### src/rtl/gtech_seq_pkg.sv
// Shared definitions for the GTECH sequential stream blocks: occupancy
// state encoding for the 2-entry skid buffer and default widths.
package gtech_seq_pkg;

    // Buffer occupancy: number of words currently held.
    typedef enum logic [1:0] {
        EMPTY = 2'd0,
        ONE   = 2'd1,
        TWO   = 2'd2
    } occ_state_t;

    localparam int unsigned DEF_W     = 8;
    localparam int unsigned DEF_CNT_W = 16;

endpackage

### src/rtl/gtech_skid_buf.sv
// Two-entry valid/ready skid buffer. in_ready and out_valid are registered
// from the next occupancy, so there is no combinational path from
// out_ready to in_ready. The head register drives out_data directly.
module gtech_skid_buf
    import gtech_seq_pkg::*;
#(
    parameter int unsigned DW = 9
) (
    input  logic          clk,
    input  logic          rst_n,
    input  logic          in_valid,
    output logic          in_ready,
    input  logic [DW-1:0] in_data,
    output logic          out_valid,
    input  logic          out_ready,
    output logic [DW-1:0] out_data
);

    occ_state_t    state;
    occ_state_t    state_nxt;
    logic [DW-1:0] head_q;
    logic [DW-1:0] skid_q;
    logic          in_fire;
    logic          out_fire;

    assign in_fire  = in_valid & in_ready;
    assign out_fire = out_valid & out_ready;
    assign out_data = head_q;

    // Next occupancy from the two handshakes.
    always_comb begin
        state_nxt = state;
        unique case (state)
            EMPTY: begin
                if (in_fire) state_nxt = ONE;
            end
            ONE: begin
                if (in_fire && !out_fire)      state_nxt = TWO;
                else if (!in_fire && out_fire) state_nxt = EMPTY;
            end
            TWO: begin
                if (out_fire) state_nxt = ONE;
            end
            default: state_nxt = EMPTY;
        endcase
    end

    // Occupancy, registered handshake outputs and storage update.
    always_ff @(posedge clk or negedge rst_n) begin
        if (!rst_n) begin
            state     <= EMPTY;
            in_ready  <= 1'b0;
            out_valid <= 1'b0;
            head_q    <= '0;
            skid_q    <= '0;
        end else begin
            state     <= state_nxt;
            in_ready  <= (state_nxt != TWO);
            out_valid <= (state_nxt != EMPTY);
            unique case (state)
                EMPTY: begin
                    if (in_fire) head_q <= in_data;
                end
                ONE: begin
                    // Simultaneous accept and drain replaces the head in place.
                    if (in_fire && out_fire) head_q <= in_data;
                    else if (in_fire)        skid_q <= in_data;
                end
                TWO: begin
                    if (out_fire) head_q <= skid_q;
                end
                default: begin
                    head_q <= head_q;
                end
            endcase
        end
    end

endmodule

### src/rtl/gtech_or_not_stream.sv
// Flow-controlled vector OR-NOT: Z = A | ~B per bit, with a flag and a
// saturating counter for words violating the implication (Z not all-ones).
// Z and the flag are computed on the input side and buffered together.
module gtech_or_not_stream
    import gtech_seq_pkg::*;
#(
    parameter int unsigned W     = DEF_W,
    parameter int unsigned CNT_W = DEF_CNT_W
) (
    input  logic             CLK,
    input  logic             RST_N,
    input  logic             IN_VALID,
    output logic             IN_READY,
    input  logic [W-1:0]     IN_A,
    input  logic [W-1:0]     IN_B,
    output logic             OUT_VALID,
    input  logic             OUT_READY,
    output logic [W-1:0]     OUT_Z,
    output logic             OUT_VIOL,
    input  logic             CNT_CLR,
    output logic [CNT_W-1:0] VIOL_CNT
);

    localparam logic [CNT_W-1:0] CNT_ONE = CNT_W'(1);

    logic [W-1:0] z;
    logic         viol;
    logic         in_fire;
    logic [W:0]   head;

    assign z       = IN_A | ~IN_B;
    assign viol    = ~&z;
    assign in_fire = IN_VALID & IN_READY;

    gtech_skid_buf #(
        .DW (W + 1)
    ) u_skid (
        .clk       (CLK),
        .rst_n     (RST_N),
        .in_valid  (IN_VALID),
        .in_ready  (IN_READY),
        .in_data   ({viol, z}),
        .out_valid (OUT_VALID),
        .out_ready (OUT_READY),
        .out_data  (head)
    );

    assign OUT_Z    = head[W-1:0];
    assign OUT_VIOL = head[W] & OUT_VALID;

    // Saturating violation counter; clear wins over a same-cycle increment.
    always_ff @(posedge CLK or negedge RST_N) begin
        if (!RST_N) begin
            VIOL_CNT <= '0;
        end else if (CNT_CLR) begin
            VIOL_CNT <= '0;
        end else if (in_fire && viol && (VIOL_CNT != '1)) begin
            VIOL_CNT <= VIOL_CNT + CNT_ONE;
        end
    end

endmodule

### config.mk
export PLATFORM = asap7
export DESIGN_NAME = gtech_or_not_stream
export DESIGN_NICKNAME = d
export VERILOG_FILES = /design/src/rtl/gtech_seq_pkg.sv /design/src/rtl/gtech_skid_buf.sv /design/src/rtl/gtech_or_not_stream.sv
export SDC_FILE = /design/constraint.sdc
export NUM_CORES = 1
export LEC_CHECK = 0
export ABC_CLOCK_PERIOD_IN_PS = 220
export BUFFER_PORTS_ARGS = -buffer_cell BUFx2_ASAP7_75t_R
export CAP_MARGIN = 20
export CORE_MARGIN = 1.5
export CORE_UTILIZATION = 50
export CORNER = BC
export DETAILED_ROUTE_END_ITERATION = 8
export PLACE_DENSITY = 0.77
export SLEW_MARGIN = 20
export SYNTH_ARGS = -nofsm -noshare
export SYNTH_HDL_FRONTEND = slang
export SYNTH_SLANG_ARGS = --single-unit
### constraint.sdc
# times in ps, capacitances in fF
create_clock -name CLK -period 220 [get_ports CLK]
set_input_delay 44 -clock CLK [delete_from_list [all_inputs] [get_ports CLK]]
set_output_delay 44 -clock CLK [all_outputs]
set_load 3 [all_outputs]
==> summary.json, run 1 <==
{
  "outcome": {
    "outcome": "finished with violations",
    "violated_checks": "setup timing"
  },
  "placement": {
    "portBuffers": 47,
    "numPlacedInstances": 367,
    "place_ws_ps": -6.99,
    "routabilityCongestion": 0.557,
    "placedInstanceArea_um2": 37.6,
    "dp_hpwl_um": 459
  },
  "synth": {
    "synth_adder_area_share_pct": 0,
    "synth-seq-area-share_pct": 46.7,
    "synth_xor_area_share_pct": 0,
    "synth.lib_cells_used.distinct": 27,
    "syn_area_per_cell_um2": 0.135,
    "yosysWarnings": 1,
    "ys_seq_elements": 38,
    "synth_area_um2": 30.8,
    "synth-compound-area-share_pct": 22.0,
    "synth_simple_gate_area_share_pct": 21.3,
    "synth_comb_area_leader": "compound AO/OA/AOI/OAI gates",
    "synthesis.instances": 228
  },
  "floorplan": {
    "die_y_um": 10.9,
    "rows": 28,
    "initial_utilization_pct": 52.1,
    "core-area_um2": 59.2,
    "die_area_um2": 118,
    "top_level_ports": 48,
    "chip_width_um": 10.9
  },
  "drt": {
    "drt-initial-drc-count": 56,
    "detail-route-antenna-nets": 0,
    "via_per_inst": 6.10,
    "vias": 2337,
    "post_route_drc": 0,
    "wl_per_cell_um": 1.58,
    "detailedRoute.firstPassIterationCount": 2,
    "drt_wl_total_um": 607
  },
  "worst_setup_path": {
    "timing.critical_path.required_ps": 246,
    "crit_path_start_kind": "register",
    "path_cells": "OR4x2, OR5x1, BUFx3, OR2x6, OR4x1, OA21x2, AOI211x1",
    "wp_data_arrival_ps": 250,
    "crit_type": "register to register",
    "crit_path_max_incr_delay_ps": 47,
    "cp.buffers_inverters": 1,
    "crit_family": "simple AND/OR/NAND/NOR gates",
    "worst_setup_path_end_kind": "register",
    "worstPathMaxFanout": 3,
    "crit_path_top_delay_cell": "DFFASRHQNx1_ASAP7_75t_R"
  },
  "finish": {
    "num-nets-final": 347,
    "layout.filler_cells": 330,
    "final_cell_mix": "BUFx2_ASAP7_75t_R (52), INVx1_ASAP7_75t_R (41), DFFASRHQNx1_ASAP7_75t_R (38), TIEHIx1_ASAP7_75t_R (38), NAND2x1_ASAP7_75t_R (32)",
    "design_area_um2": 39.4,
    "syn_to_final_growth_pct": 27.7,
    "final_layout_size_suffix_gt1_share_pct": 36.7,
    "final-seq-area_um2": 14.4,
    "layout_commonest_cell": "BUFx2_ASAP7_75t_R",
    "multi_input_comb_area_um2": 13.6,
    "layoutNonFillerInstCount": 383,
    "num_antenna_cells": 0
  },
  "power": {
    "max-vdd-ir-drop_mv": 6.07,
    "power.leakage_nw": 21.2,
    "pwr_density_cell_mw_per_mm2": 25500
  },
  "global_route": {
    "all_layer_global_routing_usage_pct": 6.23,
    "overflow": 0,
    "largest_net_degree_at_the_start_of_global_routing": 39,
    "vias_in_the_first_global_route": 2139,
    "grt_first_pass_wirelength_um": 994
  },
  "timing": {
    "tightest_slew_margin_relative_to_the_limit_pct": 60.4,
    "fin_hold_ws_ps": 15.7,
    "final-hold-violation-count": 0,
    "rsz_0062_raised_after_global_routing": "true",
    "setup_viol_count_final": 5,
    "actual_slew_at_the_worst_max_slew_pin_ps": 127,
    "fin_crit_sh_pct": 102,
    "post-route-worst-setup-slack_ps": -3.72,
    "timing.final.crit_period_ps": 224,
    "timing_max_transition_violations_final": 0,
    "worst_clock_skew_ps": 4.16,
    "max_freq_mhz": 4470
  },
  "clock_tree": {
    "cts_inserted_buffers": 5,
    "cts.clk_slew.worst_paths_ps": 27,
    "cts_root_buffer": "BUFx2_ASAP7_75t_R",
    "h_tree_levels": 2,
    "tritoncts_num_sinks": 38,
    "tritoncts": "built",
    "cts_buffer_depth": 2,
    "insertion_delay_ps": 40
  },
  "worst_hold_path": {
    "worst_hold_path_type": "input pin to register"
  },
  "flow_run": {
    "drv.max_cap_violation_count": 0
  }
}
==> routing by layer <==
| layer | vias to the layer above | global-route usage (%) | wire length, um |
|---|---|---|---|
| M1 | 903 | - | - |
| M6 | 0 | 0 | 0 |
| M5 | 0 | 2.20 | 26 |
| M2 | 1241 | 14.5 | 221 |
| M3 | 159 | 11.3 | 288 |
| M7 | - | 0 | 0 |
| M4 | 34 | 2.49 | 70 |
==> cell families after synthesis <==
kind of cell / Yosys count
simple gates: 69
compound gates: 63
buf+inv: 57
flops: 38
other cells: 1
==> stage by stage <==
stage	utilization, %	setup TNS (ps)	total power, W
2_1_floorplan	-	-29.7	0.000754
3_3_place_gp	63.6	-5.31	0.000824
3_5_place_dp	63.6	-22.0	0.000828
4_1_cts	65.9	-4.53	0.00101
5_1_grt	66.5	-38.2	0.00104
6_report	66.5	-10.4	0.00100
==> flip-flops by register name (all words and copies together) (netlist names) <==
register and flops:
u_skid.out_valid 1, VIOL_CNT 16, u_skid.in_ready 1, u_skid.skid_q 9, u_skid.state 2, u_skid.out_data 9
==> timing repair <==
action,in CTS,in global routing
pin swaps,2,5
resized for setup,0,2
setup buffers,4,3
endpoints found under the setup margin,9,5
hold buffers,0,0
gates cloned,1,0
==> Yosys cell counts, drive strengths merged <==
master | n | area share, %
INV | 41 | 5.8
DFFASRHQN | 38 | 47
NAND2 | 32 | 9.1
AO21 | 21 | 6.0
BUF | 16 | 4.1
OA211 | 16 | 6.1
OA21 | 14 | 4.6
OR3 | 8 | 2.4
AND3 | 7 | 2.0
NOR2 | 5 | 1.4
OR4 | 5 | 1.7
AOI211 | 4 | 2.3
AOI21 | 4 | 1.5
OAI21 | 4 | 1.5
OR2 | 4 | 1.4
AND2 | 3 | 0.85
AND4 | 3 | 1.1
NOR3 | 1 | 0.95
OR5 | 1 | 0.38
TIEHI | 1 | 0.14
==> power breakdown <==
| group | total [W] | leakage [nW] | internal, W | switching [W] |
|---|---|---|---|---|
| clock network | 0.000176 | 0.663 | 0.0000849 | 0.0000907 |
| registers | 0.000367 | 4.29 | 0.000323 | 0.0000440 |
| logic | 0.000461 | 16.3 | 0.000215 | 0.000246 |
| total | 0.00100 | 21.2 | 0.000623 | 0.000380 |
==> final cells by class <==
type	instances	share of cell area [%]
Sequential cell	38	36.6
Multi-Input combinational cell	133	34.5
Timing Repair Buffer	69	13.8
Inverter	41	4.56
Tie cell	38	4.22
Tap cell	56	4.15
Clock buffer	7	1.96
Clock inverter	1	0.222
==> final timing paths <==
kind	from	to	slack [ps]	cells after the start
setup / recovery	VIOL_CNT[0]$_DFFE_PN0P_	VIOL_CNT[13]$_DFFE_PN0P_	-4	7
hold / removal	CNT_CLR	VIOL_CNT[15]$_DFFE_PN0P_	16	2
min in group asynchronous	RST_N	u_skid.skid_q[0]$_DFFE_PN0P_	19	1
setup reg to reg	VIOL_CNT[0]$_DFFE_PN0P_	VIOL_CNT[13]$_DFFE_PN0P_	-4	7
max in group asynchronous	RST_N	VIOL_CNT[0]$_DFFE_PN0P_	170	1
hold reg to reg	VIOL_CNT[15]$_DFFE_PN0P_	VIOL_CNT[15]$_DFFE_PN0P_	47	1
Note: power is estimated with default switching activity, not from simulation.
==> run 2, diff against run 1 <==
PLACE_DENSITY = 0.81   (was 0.77)
REMOVE_ABC_BUFFERS = 1   (was unset)
==> run 2 against run 1 <==
  * The run still ends with setup timing unresolved
  * Combinational power rose by 2%
  * Sequential share of layout area fell by 1.0 points
  * Non-clock buffer count increased by 14
  * Fmax shrank 1.1%
==> summary.json, run 2 (synthesis results as in run 1) <==
{
  "outcome": {
    "outcome": "finished with violations",
    "violated_checks": "setup timing"
  },
  "clock_tree": {
    "h_tree_levels": {"value": 2, "change": "unchanged"},
    "cts_buffer_depth": {"value": 2, "change": "unchanged"},
    "hold_buffers": {"value": 0, "change": "unchanged"},
    "cts_root_buffer": "BUFx2_ASAP7_75t_R",
    "cts.clk_slew.worst_paths": {"value": 27, "unit": "ps", "change": "about the same"},
    "insertion_delay": {"value": 39, "unit": "ps", "change": "about the same"},
    "tritoncts_num_sinks": {"value": 38, "change": "unchanged"},
    "tritoncts": "built",
    "cts_inserted_buffers": {"value": 5, "change": "unchanged"}
  },
  "finish": {
    "final_cell_mix": "BUFx2_ASAP7_75t_R (52), INVx1_ASAP7_75t_R (41), DFFASRHQNx1_ASAP7_75t_R (38), TIEHIx1_ASAP7_75t_R (38)",
    "largest_register_ffs": {"value": 16, "change": "unchanged"},
    "layout_commonest_cell": "BUFx2_ASAP7_75t_R",
    "layout.filler_cells": {"value": 336, "change": "+1.8%"},
    "design_area": {"value": 40.5, "unit": "um2", "change": "+2.9%"},
    "final_layout_size_suffix_gt1_share": {"value": 39.4, "unit": "%", "change": "+2.7 points"},
    "num_antenna_cells": {"value": 0, "change": "unchanged"},
    "biggest_register": "VIOL_CNT",
    "num-nets-final": {"value": 360, "change": "+3.7%"},
    "syn_to_final_growth_pct": 31.3,
    "layoutNonFillerInstCount": {"value": 396, "change": "+3.4%"}
  },
  "timing": {
    "setup_total_negative_slack": {"value": -52.9, "unit": "ps", "change": "-42.4 ps"},
    "rsz_0062_raised_after_global_routing": "true",
    "timing.final.crit_period": {"value": 226, "unit": "ps", "change": "+2.44 ps"},
    "tightest_slew_margin_relative_to_the_limit": {"value": 60.0, "unit": "%", "change": "-0.42 points"},
    "timing_max_transition_violations_final": {"value": 0, "change": "unchanged"},
    "worst_clock_skew": {"value": 3.55, "unit": "ps", "change": "-0.603 ps"},
    "fin_hold_ws": {"value": 14.9, "unit": "ps", "change": "-0.832 ps"},
    "post-route-worst-setup-slack": {"value": -6.16, "unit": "ps", "change": "-2.44 ps"},
    "final-hold-violation-count": {"value": 0, "change": "unchanged"},
    "actual_slew_at_the_worst_max_slew_pin": {"value": 128, "unit": "ps", "change": "+1.33 ps"},
    "setup_viol_count_final": {"value": 12, "change": "+7"},
    "max_freq": {"value": 4420, "unit": "MHz", "change": "-1.1%"},
    "fin_crit_sh": {"value": 103, "unit": "%", "change": "+1.1 points"}
  },
  "worst_hold_path": {
    "worst_hold_startpoint": "CNT_CLR",
    "hold_path_depth": {"value": 2, "change": "unchanged"},
    "worst_hold_path_type": "input pin to register",
    "holdPathEnd": "VIOL_CNT[15]$_DFFE_PN0P_"
  },
  "drt": {
    "detail-route-antenna-nets": {"value": 0, "change": "unchanged"},
    "wl_per_cell": {"value": 1.59, "unit": "um", "change": "about the same"},
    "post_route_drc": {"value": 0, "change": "unchanged"},
    "drt_wl_total": {"value": 628, "unit": "um", "change": "+3.5%"},
    "detailedRoute.firstPassIterationCount": {"value": 2, "change": "unchanged"},
    "vias": {"value": 2405, "change": "+2.9%"},
    "drt-initial-drc-count": {"value": 101, "change": "+80%"},
    "via_per_inst": {"value": 6.07, "change": "-0.47%"}
  },
  "placement": {
    "place_ws": {"value": -11.0, "unit": "ps", "change": "-4.00 ps"},
    "dp_hpwl": {"value": 485, "unit": "um", "change": "+5.6%"},
    "portBuffers": {"value": 47, "change": "unchanged"},
    "numPlacedInstances": {"value": 380, "change": "+3.5%"},
    "placedInstanceArea": {"value": 38.9, "unit": "um2", "change": "+3.3%"},
    "routabilityCongestion": {"value": 0.553, "change": "-0.81%"}
  },
  "worst_setup_path": {
    "crit_start": "VIOL_CNT[3]$_DFFE_PN0P_",
    "timing.critical_path.required": {"value": 250, "unit": "ps", "change": "+4 ps"},
    "reg2regPathDepth": {"value": 8, "change": "+1"},
    "worst_setup_path_end_kind": "register",
    "crit_path_start_kind": "register",
    "worstPathMaxFanout": {"value": 7, "change": "+4"},
    "crit_type": "register to register",
    "r2r-start": "VIOL_CNT[3]$_DFFE_PN0P_",
    "regToRegEndpoint": "VIOL_CNT[0]$_DFFE_PN0P_",
    "wp_data_arrival": {"value": 256, "unit": "ps", "change": "+7 ps"},
    "worst-r2r-setup-slack": {"value": -6, "unit": "ps", "change": "-2 ps"}
  },
  "flow_run": {
    "drv.max_cap_violation_count": {"value": 0, "change": "unchanged"}
  },
  "floorplan": {
    "die_area": {"value": 118, "unit": "um2", "change": "unchanged"},
    "initial_utilization": {"value": 52.1, "unit": "%", "change": "unchanged"},
    "rows": {"value": 28, "change": "unchanged"},
    "top_level_ports": {"value": 48, "change": "unchanged"},
    "core-area": {"value": 59.2, "unit": "um2", "change": "unchanged"},
    "chip_width": {"value": 10.9, "unit": "um", "change": "unchanged"},
    "die_y": {"value": 10.9, "unit": "um", "change": "unchanged"}
  },
  "global_route": {
    "vias_in_the_first_global_route": {"value": 2238, "change": "+4.6%"},
    "all_layer_global_routing_usage": {"value": 6.53, "unit": "%", "change": "+0.30 points"},
    "overflow": {"value": 0, "change": "unchanged"},
    "largest_net_degree_at_the_start_of_global_routing": {"value": 39, "change": "unchanged"},
    "grt_first_pass_wirelength": {"value": 1030, "unit": "um", "change": "+3.5%"}
  },
  "power": {
    "pwr_density_cell": {"value": 25000, "unit": "mW/mm2", "change": "-1.8%"},
    "max-vdd-ir-drop": {"value": 7.68, "unit": "mV", "change": "+26%"},
    "power.leakage": {"value": 22.9, "unit": "nW", "change": "+8.1%"}
  }
}
run 2: area by class of cell:
type | count | area, um2 | share of cell area [%]
clock buffer | 7 | 0.773 | 1.91
tie | 38 | 1.66 | 4.10
multi-input combinational | 132 | 13.3 | 32.9
timing repair buffer | 83 | 6.81 | 16.8
inverter | 41 | 1.79 | 4.43
sequential | 38 | 14.4 | 35.6
clock inverter | 1 | 0.0875 | 0.216
tap | 56 | 1.63 | 4.03
run 2: through the flow:
stage | power [W] | util [%]
after global placement | 0.000832 | 65.7
after global routing | 0.00105 | 68.4
final | 0.00101 | 68.4
after floorplan | 0.000712 | -
after detailed placement | 0.000838 | 65.7
after CTS | 0.00102 | 68.3
run 2: worst max path at each step:
stage	endpoint	slack, ps	cells past startpoint
2_1_floorplan	VIOL_CNT[13]$_DFFE_PN0P_	-20	6
3_3_place_gp	VIOL_CNT[4]$_DFFE_PN0P_	-8	8
3_5_place_dp	VIOL_CNT[4]$_DFFE_PN0P_	-11	8
4_1_cts	VIOL_CNT[0]$_DFFE_PN0P_	-4	8
5_1_grt	VIOL_CNT[0]$_DFFE_PN0P_	-13	8
6_report	VIOL_CNT[0]$_DFFE_PN0P_	-6	8
run 2: routing by layer:
layer	up-vias	wire length, um	GRT usage, %
M7	-	0	0
M6	0	0	0
M5	0	29	2.54
M4	35	71	2.23
M3	179	311	12.8
M2	1265	216	14.3
M1	926	-	-
run 2: critical path: stages (launching register included):
cell	delay, ps
DFFASRHQNx1_ASAP7_75t_R	46
OR4x2_ASAP7_75t_R	34
OR5x1_ASAP7_75t_R	30
BUFx6f_ASAP7_75t_R	17
NOR3x2_ASAP7_75t_R	10
AOI211x1_ASAP7_75t_R	23
BUFx3_ASAP7_75t_R	26
AOI21x1_ASAP7_75t_R	8
OA21x2_ASAP7_75t_R	17
run 2: timing repair:
action,CTS,global route
setup buffers,7,1
pin swaps,8,3
endpoints found under the setup margin,15,16
gates resized for setup,1,0
run 2: power by group:
| part | total, W | internal (W) | switching, W |
|---|---|---|---|
| Clock | 0.000175 | 0.0000848 | 0.0000904 |
| Sequential | 0.000368 | 0.000323 | 0.0000449 |
| Combinational | 0.000471 | 0.000226 | 0.000245 |
==> run 3, diff against run 2 <==
CORE_UTILIZATION = 43   (was 50)
PLACE_DENSITY = 0.73   (was 0.81)
==> run 3 against run 2 <==
  * The run still ends with setup timing unresolved
  * Clock-buffer cell count rose by 1
  * Clock skew rose by 0.76 ps
  * Cell count fell by 1.8%
  * Sequential power barely moved
  * Combinational power fell by 3%
  * Highest routed layer unchanged
==> summary.json, run 3 (synthesis results as in run 1) <==
{
  "placement": {
    "routabilityCongestion": {"value": 0.581, "change": "+5.0%"},
    "place_ws": {"value": -6.29, "unit": "ps", "change": "+4.70 ps"},
    "portBuffers": {"value": 47, "change": "unchanged"},
    "numPlacedInstances": {"value": 377, "change": "-0.79%"},
    "dp_hpwl": {"value": 464, "unit": "um", "change": "-4.3%"},
    "placedInstanceArea": {"value": 38.4, "unit": "um2", "change": "-1.3%"}
  },
  "outcome": {
    "violated_checks": "setup timing",
    "outcome": "finished with violations"
  },
  "finish": {
    "syn_to_final_growth_pct": 28.4,
    "final_cell_mix": "BUFx2_ASAP7_75t_R (53), INVx1_ASAP7_75t_R (41), DFFASRHQNx1_ASAP7_75t_R (38), TIEHIx1_ASAP7_75t_R (38), NAND2x1_ASAP7_75t_R (32)",
    "final_layout_size_suffix_gt1_share": {"value": 37.4, "unit": "%", "change": "-2.0 points"},
    "design_area": {"value": 39.6, "unit": "um2", "change": "-2.3%"},
    "final_core_utilization": {"value": 58.0, "unit": "%", "change": "-10 points"},
    "layoutNonFillerInstCount": {"value": 389, "change": "-1.8%"},
    "num-nets-final": {"value": 349, "change": "-3.1%"},
    "biggest_register": "VIOL_CNT",
    "num_antenna_cells": {"value": 0, "change": "unchanged"},
    "largest_register_ffs": {"value": 16, "change": "unchanged"},
    "layout_commonest_cell": "BUFx2_ASAP7_75t_R"
  },
  "power": {
    "pwr_density_cell": {"value": 25100, "unit": "mW/mm2", "change": "+0.42%"},
    "comb_power_share": {"value": 45.7, "unit": "%", "change": "-0.8 points"},
    "net-switching-power": {"value": 0.000371, "unit": "W", "change": "-2.4%"},
    "power.switching_fraction": {"value": 37.3, "unit": "%", "change": "-0.20 points"},
    "max-vdd-ir-drop": {"value": 6.64, "unit": "mV", "change": "-13%"},
    "pwr-share-clk": {"value": 17.4, "unit": "%", "change": "about the same"},
    "power.sequential.fraction": {"value": 36.9, "unit": "%", "change": "+0.6 points"},
    "cell_internal_pwr": {"value": 0.000625, "unit": "W", "change": "-1.5%"},
    "power.leakage": {"value": 21.9, "unit": "nW", "change": "-4.3%"}
  },
  "floorplan": {
    "die_y": {"value": 11.5, "unit": "um", "change": "+5.7%"},
    "top_level_ports": {"value": 48, "change": "unchanged"},
    "chip_width": {"value": 11.5, "unit": "um", "change": "+5.7%"},
    "initial_utilization": {"value": 45.2, "unit": "%", "change": "-6.9 points"},
    "rows": {"value": 30, "change": "+7.1%"},
    "core-area": {"value": 68.2, "unit": "um2", "change": "+15%"},
    "die_area": {"value": 132, "unit": "um2", "change": "+12%"}
  },
  "clock_tree": {
    "cts_root_buffer": "BUFx2_ASAP7_75t_R",
    "cts_inserted_buffers": {"value": 5, "change": "unchanged"},
    "hold_buffers": {"value": 0, "change": "unchanged"},
    "cts.clk_slew.worst_paths": {"value": 27, "unit": "ps", "change": "about the same"},
    "cts_buffer_depth": {"value": 2, "change": "unchanged"},
    "tritoncts_num_sinks": {"value": 38, "change": "unchanged"},
    "tritoncts": "built",
    "h_tree_levels": {"value": 2, "change": "unchanged"},
    "insertion_delay": {"value": 39, "unit": "ps", "change": "about the same"}
  },
  "drt": {
    "post_route_drc": {"value": 0, "change": "unchanged"},
    "m4RoutedLength": {"value": 54, "unit": "um", "change": "-24%"},
    "detail-route-antenna-nets": {"value": 0, "change": "unchanged"},
    "drt_wl_total": {"value": 608, "unit": "um", "change": "-3.2%"},
    "detailedRoute.firstPassIterationCount": {"value": 2, "change": "unchanged"},
    "drt-initial-drc-count": {"value": 76, "change": "-25%"},
    "route.m3.wl": {"value": 300, "unit": "um", "change": "-3.5%"},
    "via_per_inst": {"value": 5.98, "change": "-1.6%"},
    "wl_per_cell": {"value": 1.56, "unit": "um", "change": "-1.4%"},
    "m2Wirelength": {"value": 227, "unit": "um", "change": "+5.1%"},
    "vias": {"value": 2325, "change": "-3.3%"}
  },
  "timing": {
    "final-hold-violation-count": {"value": 0, "change": "unchanged"},
    "tightest_slew_margin_relative_to_the_limit": {"value": 58.0, "unit": "%", "change": "-1.9 points"},
    "actual_slew_at_the_worst_max_slew_pin": {"value": 134, "unit": "ps", "change": "+6.20 ps"},
    "worst_clock_skew": {"value": 4.31, "unit": "ps", "change": "+0.756 ps"},
    "post-route-worst-setup-slack": {"value": -2.56, "unit": "ps", "change": "+3.61 ps"},
    "timing_max_transition_violations_final": {"value": 0, "change": "unchanged"},
    "setup_viol_count_final": {"value": 3, "change": "-9"},
    "max_freq": {"value": 4490, "unit": "MHz", "change": "+1.6%"},
    "fin_crit_sh": {"value": 101, "unit": "%", "change": "-1.6 points"},
    "rsz_0062_raised_after_global_routing": "true",
    "timing.final.crit_period": {"value": 223, "unit": "ps", "change": "-3.61 ps"}
  },
  "worst_setup_path": {
    "timing.critical_path.required": {"value": 259, "unit": "ps", "change": "+9 ps"},
    "wp_data_arrival": {"value": 262, "unit": "ps", "change": "+6 ps"},
    "reg2regPathDepth": {"value": 8, "change": "unchanged"},
    "worst_setup_path_end_kind": "register",
    "worstPathMaxFanout": {"value": 7, "change": "unchanged"},
    "crit_type": "register to register",
    "crit_path_start_kind": "register"
  },
  "flow_run": {
    "drv.max_cap_violation_count": {"value": 0, "change": "unchanged"}
  },
  "global_route": {
    "vias_in_the_first_global_route": {"value": 2155, "change": "-3.7%"},
    "largest_net_degree_at_the_start_of_global_routing": {"value": 39, "change": "unchanged"},
    "grt_first_pass_wirelength": {"value": 998, "unit": "um", "change": "-3.0%"},
    "all_layer_global_routing_usage": {"value": 5.68, "unit": "%", "change": "-0.85 points"},
    "overflow": {"value": 0, "change": "unchanged"}
  },
  "worst_hold_path": {
    "worst_hold_path_type": "input pin to register",
    "hold_path_depth": {"value": 2, "change": "unchanged"}
  }
}
## run 3: changes by cell type in the layout (fill, tap and decap cells not counted)
cell / before / now
BUFx6f_ASAP7_75t_R: 4 / 3
BUFx2_ASAP7_75t_R: 52 / 53
BUFx3_ASAP7_75t_R: 32 / 22
INVx4_ASAP7_75t_R: 1 / 0
## run 3: routing by layer
layer,track usage (%),share of wire (%),vias up
M7,0,0,-
M6,0,0,0
M5,2.19,4.3,0
M4,1.85,8.9,38
M3,11.4,49,133
M2,12.3,37,1250
M1,-,-,904
## run 3: stage by stage
stage          power, W  hold WS (ps)  setup TNS (ps)
2_1_floorplan  0.000712          27.1            -161
3_3_place_gp   0.000826          47.3           -12.3
3_5_place_dp   0.000829          47.2           -19.0
4_1_cts         0.00100          14.4          -0.902
5_1_grt         0.00103          14.7           -55.1
6_report       0.000996          15.4           -5.44
## run 3: final timing paths
| path | startpoint | endpoint | slack, ps |
|---|---|---|---|
| min | CNT_CLR | VIOL_CNT[15]$_DFFE_PN0P_ | 15 |
| max in group asynchronous | RST_N | VIOL_CNT[8]$_DFFE_PN0P_ | 167 |
| max reg2reg | VIOL_CNT[0]$_DFFE_PN0P_ | VIOL_CNT[5]$_DFFE_PN0P_ | -3 |
| min in group asynchronous | RST_N | u_skid.out_data[4]$_DFFE_PN0P_ | 20 |
| max | VIOL_CNT[0]$_DFFE_PN0P_ | VIOL_CNT[5]$_DFFE_PN0P_ | -3 |
| min reg2reg | VIOL_CNT[15]$_DFFE_PN0P_ | VIOL_CNT[15]$_DFFE_PN0P_ | 48 |
## run 3: area by class of cell
class                           count  area, um2
Multi-Input combinational cell    132       13.3
Tap cell                           60       1.75
Sequential cell                    38       14.4
Timing Repair Buffer               72       5.79
Clock buffer                        8      0.846
Fill cell                         396       28.6
Tie cell                           38       1.66
Inverter                           41       1.79
## run 3: power by group through the flow
stage	combinational (W)	sequential, W	clock [W]
after floorplan	0.000342	0.000371	0
after global routing	0.000476	0.000372	0.000182
after global placement	0.000452	0.000374	0
after detailed placement	0.000454	0.000375	0
after CTS	0.000457	0.000368	0.000175
final	0.000455	0.000367	0.000174
## run 3: timing repair
| action | in CTS | in global routing |
|---|---|---|
| setup buffers | 3 | 1 |
| setup endpoints to repair | 9 | 11 |
| gates resized for setup | 0 | 0 |
| pin swaps | 4 | 11 |
## run 3: critical path: stages, from the launching register on
cell	delay (ps)
DFFASRHQNx1_ASAP7_75t_R	47
OR4x2_ASAP7_75t_R	34
OR5x1_ASAP7_75t_R	30
BUFx6f_ASAP7_75t_R	17
NOR3x2_ASAP7_75t_R	12
AOI211x1_ASAP7_75t_R	25
BUFx3_ASAP7_75t_R	28
AO21x1_ASAP7_75t_R	15
AND3x1_ASAP7_75t_R	12
